===== src/rtl/rcc_hse_css_monitor.sv =====
// HSE clock security system detector: flags a stalled, already-synchronised HSE toggle.
module rcc_hse_css_monitor #(
  parameter int unsigned TIMEOUT_CYC = 64,
  parameter int unsigned ARM_EDGES   = 4,
  parameter int unsigned CNT_W       = 8
) (
  input  logic       clk,
  input  logic       rst,
  input  logic       css_en,
  input  logic       hse_rdy,
  input  logic       hse_tick,
  input  logic       css_clr,
  output logic       hsecss_fail,
  output logic       hsecss_fail_pulse,
  output logic       css_active,
  output logic [1:0] css_state
);

  localparam int unsigned        ECNT_W   = $clog2(ARM_EDGES + 1);
  localparam logic [CNT_W-1:0]  TMO_LAST = CNT_W'(TIMEOUT_CYC - 1);
  localparam logic [ECNT_W-1:0] ARM_LAST = ECNT_W'(ARM_EDGES - 1);

  typedef enum logic [1:0] {
    IDLE = 2'b00,
    ARM  = 2'b01,
    MON  = 2'b10,
    FAIL = 2'b11
  } state_t;

  state_t              state;
  state_t              state_n;
  logic                tick_d;
  logic                tick_edge;
  logic                hse_ok;
  logic                timeout;
  logic [CNT_W-1:0]    gap_cnt;
  logic [CNT_W-1:0]    gap_cnt_n;
  logic [ECNT_W-1:0]   edge_cnt;
  logic [ECNT_W-1:0]   edge_cnt_n;

  assign tick_edge = hse_tick ^ tick_d;
  assign hse_ok    = css_en & hse_rdy;
  // An edge in the would-be timeout cycle suppresses the timeout.
  assign timeout   = !tick_edge && (gap_cnt == TMO_LAST);

  // Next-state decision.
  always_comb begin
    state_n = state;
    unique case (state)
      IDLE: if (hse_ok) state_n = ARM;
      ARM: begin
        if (!hse_ok)                                   state_n = IDLE;
        else if (tick_edge && (edge_cnt == ARM_LAST))  state_n = MON;
        else if (timeout)                              state_n = FAIL;
      end
      MON: begin
        if (!hse_ok)      state_n = IDLE;
        else if (timeout) state_n = FAIL;
      end
      FAIL: if (css_clr) state_n = IDLE;
      default: state_n = IDLE;
    endcase
  end

  // Gap timer and arming edge counter updates.
  always_comb begin
    gap_cnt_n  = '0;
    edge_cnt_n = '0;
    if (!tick_edge && ((state == ARM) || (state == MON)))
      gap_cnt_n = gap_cnt + 1'b1;
    if (state == ARM)
      edge_cnt_n = tick_edge ? edge_cnt + 1'b1 : edge_cnt;
  end

  // State, counters and registered failure outputs.
  always_ff @(posedge clk or posedge rst) begin
    if (rst) begin
      state             <= IDLE;
      tick_d            <= 1'b0;
      gap_cnt           <= '0;
      edge_cnt          <= '0;
      hsecss_fail       <= 1'b0;
      hsecss_fail_pulse <= 1'b0;
    end else begin
      state             <= state_n;
      tick_d            <= hse_tick;
      gap_cnt           <= gap_cnt_n;
      edge_cnt          <= edge_cnt_n;
      hsecss_fail       <= (state_n == FAIL);
      hsecss_fail_pulse <= (state_n == FAIL) && (state != FAIL);
    end
  end

  assign css_state  = state;
  assign css_active = (state == ARM) || (state == MON);

endmodule


===== config.mk =====
export PLATFORM = ihp-sg13g2
export DESIGN_NAME = rcc_hse_css_monitor
export DESIGN_NICKNAME = d
export VERILOG_FILES = /design/src/rtl/rcc_hse_css_monitor.sv
export SDC_FILE = /design/constraint.sdc
export NUM_CORES = 1
export LEC_CHECK = 0
export BUFFER_PORTS_ARGS = -buffer_cell sg13g2_buf_2
export CAP_MARGIN = 10
export CORE_AREA = 18 18 81 84
export DETAILED_ROUTE_END_ITERATION = 6
export DIE_AREA = 0 0 99 102
export PLACE_DENSITY = 0.51
export SYNTH_ARGS = -nofsm -noshare
export SYNTH_HDL_FRONTEND = slang
export SYNTH_SLANG_ARGS = --single-unit

===== constraint.sdc =====
create_clock -name clk -period 1.22 [get_ports clk]
set_clock_uncertainty 0.05 [all_clocks]
set_input_delay 0.244 -clock clk [delete_from_list [all_inputs] [get_ports clk]]
set_output_delay 0.244 -clock clk [all_outputs]
set_load 0.01 [all_outputs]

==> results.sh, run 1 <==
export IMPL_drv_fanout=0
export IMPL_worst_pin_slew_ps=217.4
export IMPL_io_buffers=10
export IMPL_status="complete, no violations"
export IMPL_finalWirelength_um=1949
export IMPL_crit_fanout=8
export IMPL_clk_pin_slew_ps=50
export IMPL_grt_pass1_wl_um=3240
export IMPL_final_common_cell="dfrbpq_1"
export IMPL_finalPower_uw=993.2
export IMPL_viasPerCell=5.936
export IMPL_wire_per_inst_um=20.73
export IMPL_syn_num_nets=83
export IMPL_setup_viol=0
export IMPL_areaGrowthSynthToFinish_pct=11.98
export IMPL_rows=17
export IMPL_cts_tree="built"
export IMPL_hold_viol=0
export IMPL_synth_seq_area_share_pct=56.25
export IMPL_synth_area_per_cell_um2=18.10
export IMPL_drive_above_1_share_pct=20.21
export IMPL_syn_inst=77
export IMPL_cp_start_kind="register"
export IMPL_ctsHoldBuffers=0
export IMPL_final_area_um2=1560
export IMPL_syn_area_um2=1393
export IMPL_max_stage_delay_ps=270
export IMPL_core_um2=4010
export IMPL_clock_latency_ps=180
export IMPL_fin_crit_sh_pct=89.04
export IMPL_min_period_ps=1086
export IMPL_r2r_start="gap_cnt[0]"
export IMPL_clock_sinks=16
export IMPL_cts_root_buffer="buf_2"
export IMPL_dieArea_um2=10100
export IMPL_initial_core_util_pct=34.75
export IMPL_clk_path_buf_depth=2
export IMPL_required_ps=930
export IMPL_yosys_warnings=1
export IMPL_fmax_ghz=0.9205
export IMPL_power_density_nw_per_um2=636.5
export IMPL_hpwlAfterDp_um=1452
export IMPL_n_tap_cell=0
export IMPL_seqCellArea_um2=783.8
export IMPL_relSlewSlack_pct=91.33
export IMPL_synth_flop_cell="dfrbpq_1"
export IMPL_rsz0062_at_grt="no"
export IMPL_hold_start="hse_tick"
export IMPL_path_class="reg2out"
export IMPL_cp_cell_sequence="nand2b_1 > nand2_1 > buf_2"
export IMPL_synth_seq_cells=16
export IMPL_nFillCells=257
export IMPL_grt_usage_pct=3.150
export IMPL_endpoint_kind="output port"
export IMPL_ctsResizeCount=0
export IMPL_dieWidth_um=99
export IMPL_synth_cell_types=19
export IMPL_drv_cap=0
export IMPL_multi_input_area_um2=582.4
export IMPL_placed_area_um2=1515
export IMPL_cts_htree_levels=2
export IMPL_grt_max_degree=9
export IMPL_final_util_pct=38.91
export IMPL_mostFrequentLayoutCells="dfrbpq_1, buf_2, nor2_1, o21ai_1"
export IMPL_initialDrtViolationCount=16
export IMPL_vdd_ir_drop_max_uv=3407
export IMPL_grt_pass1_vias=591
export IMPL_final_setup_tns_ps=0
export IMPL_drc_errors=0
export IMPL_firstDrtPassIters=4
export IMPL_crit_buf_inv=1
export IMPL_min_path_type="in2reg"
export IMPL_cts_buffers=5
export IMPL_slew_viol_final=0
export IMPL_nets=102
export IMPL_diodes=0
export IMPL_postCtsSetupBuffers=0
export IMPL_ant_nets=0
export IMPL_grt_overflow=0
export IMPL_leakagePower_uw=0.1578
export IMPL_antenna_found_initial=0
export IMPL_gp_congestion=0.4552
export IMPL_die_height_um=102
export IMPL_arrival_ps=790
export IMPL_vias=558
export IMPL_crit_slowest_cell="dfrbpq_1"
export IMPL_ios=11
export IMPL_crit_family="flip-flops"
export IMPL_setup_worst_path_start="css_state[1]"
power breakdown:
part	switching (uW)	internal (uW)
Combinational	36.2	28.9
Clock	111	80.9
Sequential	9.25	727
Total	156	837
synth_stat cells (2+ instances only):
cell	instances	area [um2]
xor2_1	5	72.58
nand2b_1	3	27.22
a21o_1	2	25.40
xnor2_1	6	87.09
nand4_1	2	21.77
inv_1	5	27.22
nand3_1	4	36.29
a21oi_1	2	18.14
o21ai_1	7	63.50
dfrbpq_1	16	783.8
nand2_1	6	43.55
nor2_1	12	87.09
sequential cells by signal (all words and copies together), names as in the netlist:
| register | cells |
|---|---|
| css_state | 2 |
| edge_cnt | 3 |
| gap_cnt | 8 |
| hsecss_fail | 1 |
| hsecss_fail_pulse | 1 |
| tick_d | 1 |
final timing paths:
path                       cells past startpoint  slack, ps      endpoint
max                                            3        130    css_active
min                                            1        120        tick_d
max reg2reg                                    4        220   hsecss_fail
min reg2reg                                    1        260    gap_cnt[0]
max in group asynchronous                      3        610  css_state[0]
min in group asynchronous                      2        360    gap_cnt[5]
metal layers:
layer	vias up	wire [um]	track usage, %	part of all wire (%)
Metal1	308	-	-	-
Metal3	6	977	5.797	50
Metal2	244	934	6.864	48
Metal4	0	37	0	1.9
Metal5	-	0	0	0
area by class of cell:
class / instances / share of cell area (%)
flip-flops and latches: 16 / 50.23
multi-input cells: 56 / 37.33
repair buffers: 12 / 7.791
clock buffers: 5 / 2.907
inverters: 5 / 1.744
kinds of logic after synthesis:
| family | share of synthesized area [%] |
|---|---|
| compound gates | 8.461 |
| xor+xnor | 11.46 |
| buf+inv | 1.953 |
| flops | 56.25 |
| simple gates | 21.88 |
worst register-to-register path, stage by stage (launching register included):
cell and delay (ps):
dfrbpq_1 230, and4_2 230, and3_2 180, nand4_1 110, a22oi_1 80
stage by stage:
step / hold slack (ps) / std cells / setup WS [ps]
global route: 99.92 / 94 / 23.36
floorplan: 226.2 / 77 / 291.0
detailed placement: 252.8 / 89 / 150.2
finish: 119.3 / 94 / 133.7
CTS: 112.7 / 94 / 111.6
global placement: 249.6 / 89 / 161.1
No activity file was read; power rests on OpenSTA's default activity.
==> inputs of run 2 (changes only) <==
Clock period 1.22 ns to 1 ns, I/O delays scaled along.
==> results.sh, run 2 (synthesized netlist as in run 1, its figures left out) <==
export IMPL_status="complete, no violations"
export IMPL_clkPwrFrac_pct=19.1
export IMPL_firstDrtPassIters=4
export IMPL_final_common_cell="buf_2"
export IMPL_worst_pin_slew_ps=149.8
export IMPL_finalWirelength_um=2177
export IMPL_top_register="gap_cnt"
export IMPL_ant_nets=0
export IMPL_cp_cell_sequence="and4_2 > and3_2 > nand4_1 > a22oi_1"
export IMPL_rsz0062_at_grt="yes"
export IMPL_vias=614
export IMPL_initialDrtViolationCount=8
export IMPL_ios=11
export IMPL_cts_buffers=5
export IMPL_final_setup_tns_ps=0
export IMPL_cp_start_kind="register"
export IMPL_min_path_type="in2reg"
export IMPL_final_util_pct=41.81
export IMPL_drc_errors=0
export IMPL_endpoint_kind="register"
export IMPL_fmax_ghz=1.053
export IMPL_dieWidth_um=99
export IMPL_drive_above_1_share_pct=23.64
export IMPL_clock_sinks=16
export IMPL_grt_overflow=0
export IMPL_clk_path_buf_depth=2
export IMPL_min_period_ps=949.3
export IMPL_viasPerCell=5.582
export IMPL_max_stage_delay_ps=210
export IMPL_clock_latency_ps=180
export IMPL_wire_per_inst_um=19.79
export IMPL_finalWorstSetupSlack_ps=50.68
export IMPL_gp_congestion=0.4571
export IMPL_n_tap_cell=0
export IMPL_cts_tree="built"
export IMPL_power_switching_share_pct=15.99
export IMPL_power_frac_comb_pct=7.8
export IMPL_hpwlAfterDp_um=1649
export IMPL_power_internal_uw=1033
export IMPL_grt_usage_pct=3.431
export IMPL_drv_fanout=0
export IMPL_die_height_um=102
export IMPL_vdd_ir_drop_max_uv=3252
export IMPL_power_switching_uw=196.6
export IMPL_nets=118
export IMPL_grt_max_degree=9
export IMPL_path_class="reg2reg"
export IMPL_drv_cap=0
export IMPL_relSlewSlack_pct=94.02
export IMPL_dieArea_um2=10100
export IMPL_cts_htree_levels=2
export IMPL_clk_pin_slew_ps=50
export IMPL_grt_pass1_wl_um=3708
export IMPL_initial_core_util_pct=34.75
export IMPL_power_frac_seq_pct=73.1
export IMPL_crit_slowest_cell="and4_2"
export IMPL_crit_family="simple AND/OR/NAND/NOR gates"
export IMPL_grt_pass1_vias=634
export IMPL_post_place_ws_ps=-28.72
export IMPL_hold_viol=0
export IMPL_crit_buf_inv=0
export IMPL_fin_crit_sh_pct=94.93
export IMPL_diodes=0
export IMPL_required_ps=1000
export IMPL_finalPower_uw=1229
export IMPL_rows=17
export IMPL_antenna_found_initial=0
export IMPL_areaGrowthSynthToFinish_pct=20.31
export IMPL_mostFrequentLayoutCells="buf_2, buf_1, dfrbpq_1, nor2_1, o21ai_1"
export IMPL_cts_root_buffer="buf_2"
export IMPL_whs_ps=147.0
export IMPL_core_um2=4010
export IMPL_leakagePower_uw=0.1517
export IMPL_crit_fanout=4
export IMPL_power_density_nw_per_um2=733.2
export IMPL_largest_reg_flops=8
export IMPL_arrival_ps=950
export IMPL_slew_viol_final=0
export IMPL_io_buffers=10
export IMPL_setup_viol=0
[run 2: cell types whose count changed in the layout (fill, tap and decap cells not counted)]
| cell | change |
|---|---|
| buf_1 | +13 |
| nand2_2 | +1 |
| dfrbpq_1 | -3 |
| dfrbpq_2 | +3 |
| buf_2 | +4 |
| nand2_1 | -1 |
| buf_8 | -1 |
[run 2: area by class of cell]
class	count	area [um2]
fillers	259	2333
flip-flops and latches	16	789.3
multi-input cells	56	586.1
repair buffers	28	228.6
clock buffers	5	45.36
inverters	5	27.22
[run 2: stage by stage]
step | cells | instance area [um2]
floorplan | 77 | 1393
global placement | 100 | 1584
detailed placement | 100 | 1584
CTS | 105 | 1629
global route | 110 | 1677
finish | 110 | 1677
[run 2: repair_timing]
| action | CTS | global route |
|---|---|---|
| hold buffers | 0 | 0 |
| setup buffers | 0 | 5 |
| setup endpoints to repair | 0 | 7 |
| endpoints found under the hold margin | 0 | 0 |
| resized for setup | 0 | 4 |
[run 2: path summary, 6_finish.rpt]
kind	depth (start not counted)	startpoint	endpoint	slack, ps
hold / removal	2	hse_tick	tick_d	150
hold reg to reg	2	edge_cnt[2]	edge_cnt[2]	270
min in group asynchronous	2	rst	hsecss_fail	280
setup / recovery	4	gap_cnt[2]	hsecss_fail	50
setup reg to reg	4	gap_cnt[2]	hsecss_fail	50
max in group asynchronous	3	rst	edge_cnt[0]	430
[run 2: power groups by stage]
| stage | Sequential [uW] | Combinational [uW] | Clock, uW |
|---|---|---|---|
| floorplan | 910 | 48.7 | 0 |
| global placement | 908 | 88.8 | 0 |
| detailed placement | 908 | 89.9 | 0 |
| CTS | 895 | 90.3 | 249 |
| global route | 898 | 109 | 277 |
| finish | 898 | 95.7 | 235 |
[run 2: metal layers]
metal,global-route usage [%],up-vias,wire (um)
Metal2,8.087,273,1067
Metal3,5.834,4,1077
Metal5,0,-,0
Metal4,0,0,32
Metal1,-,337,-
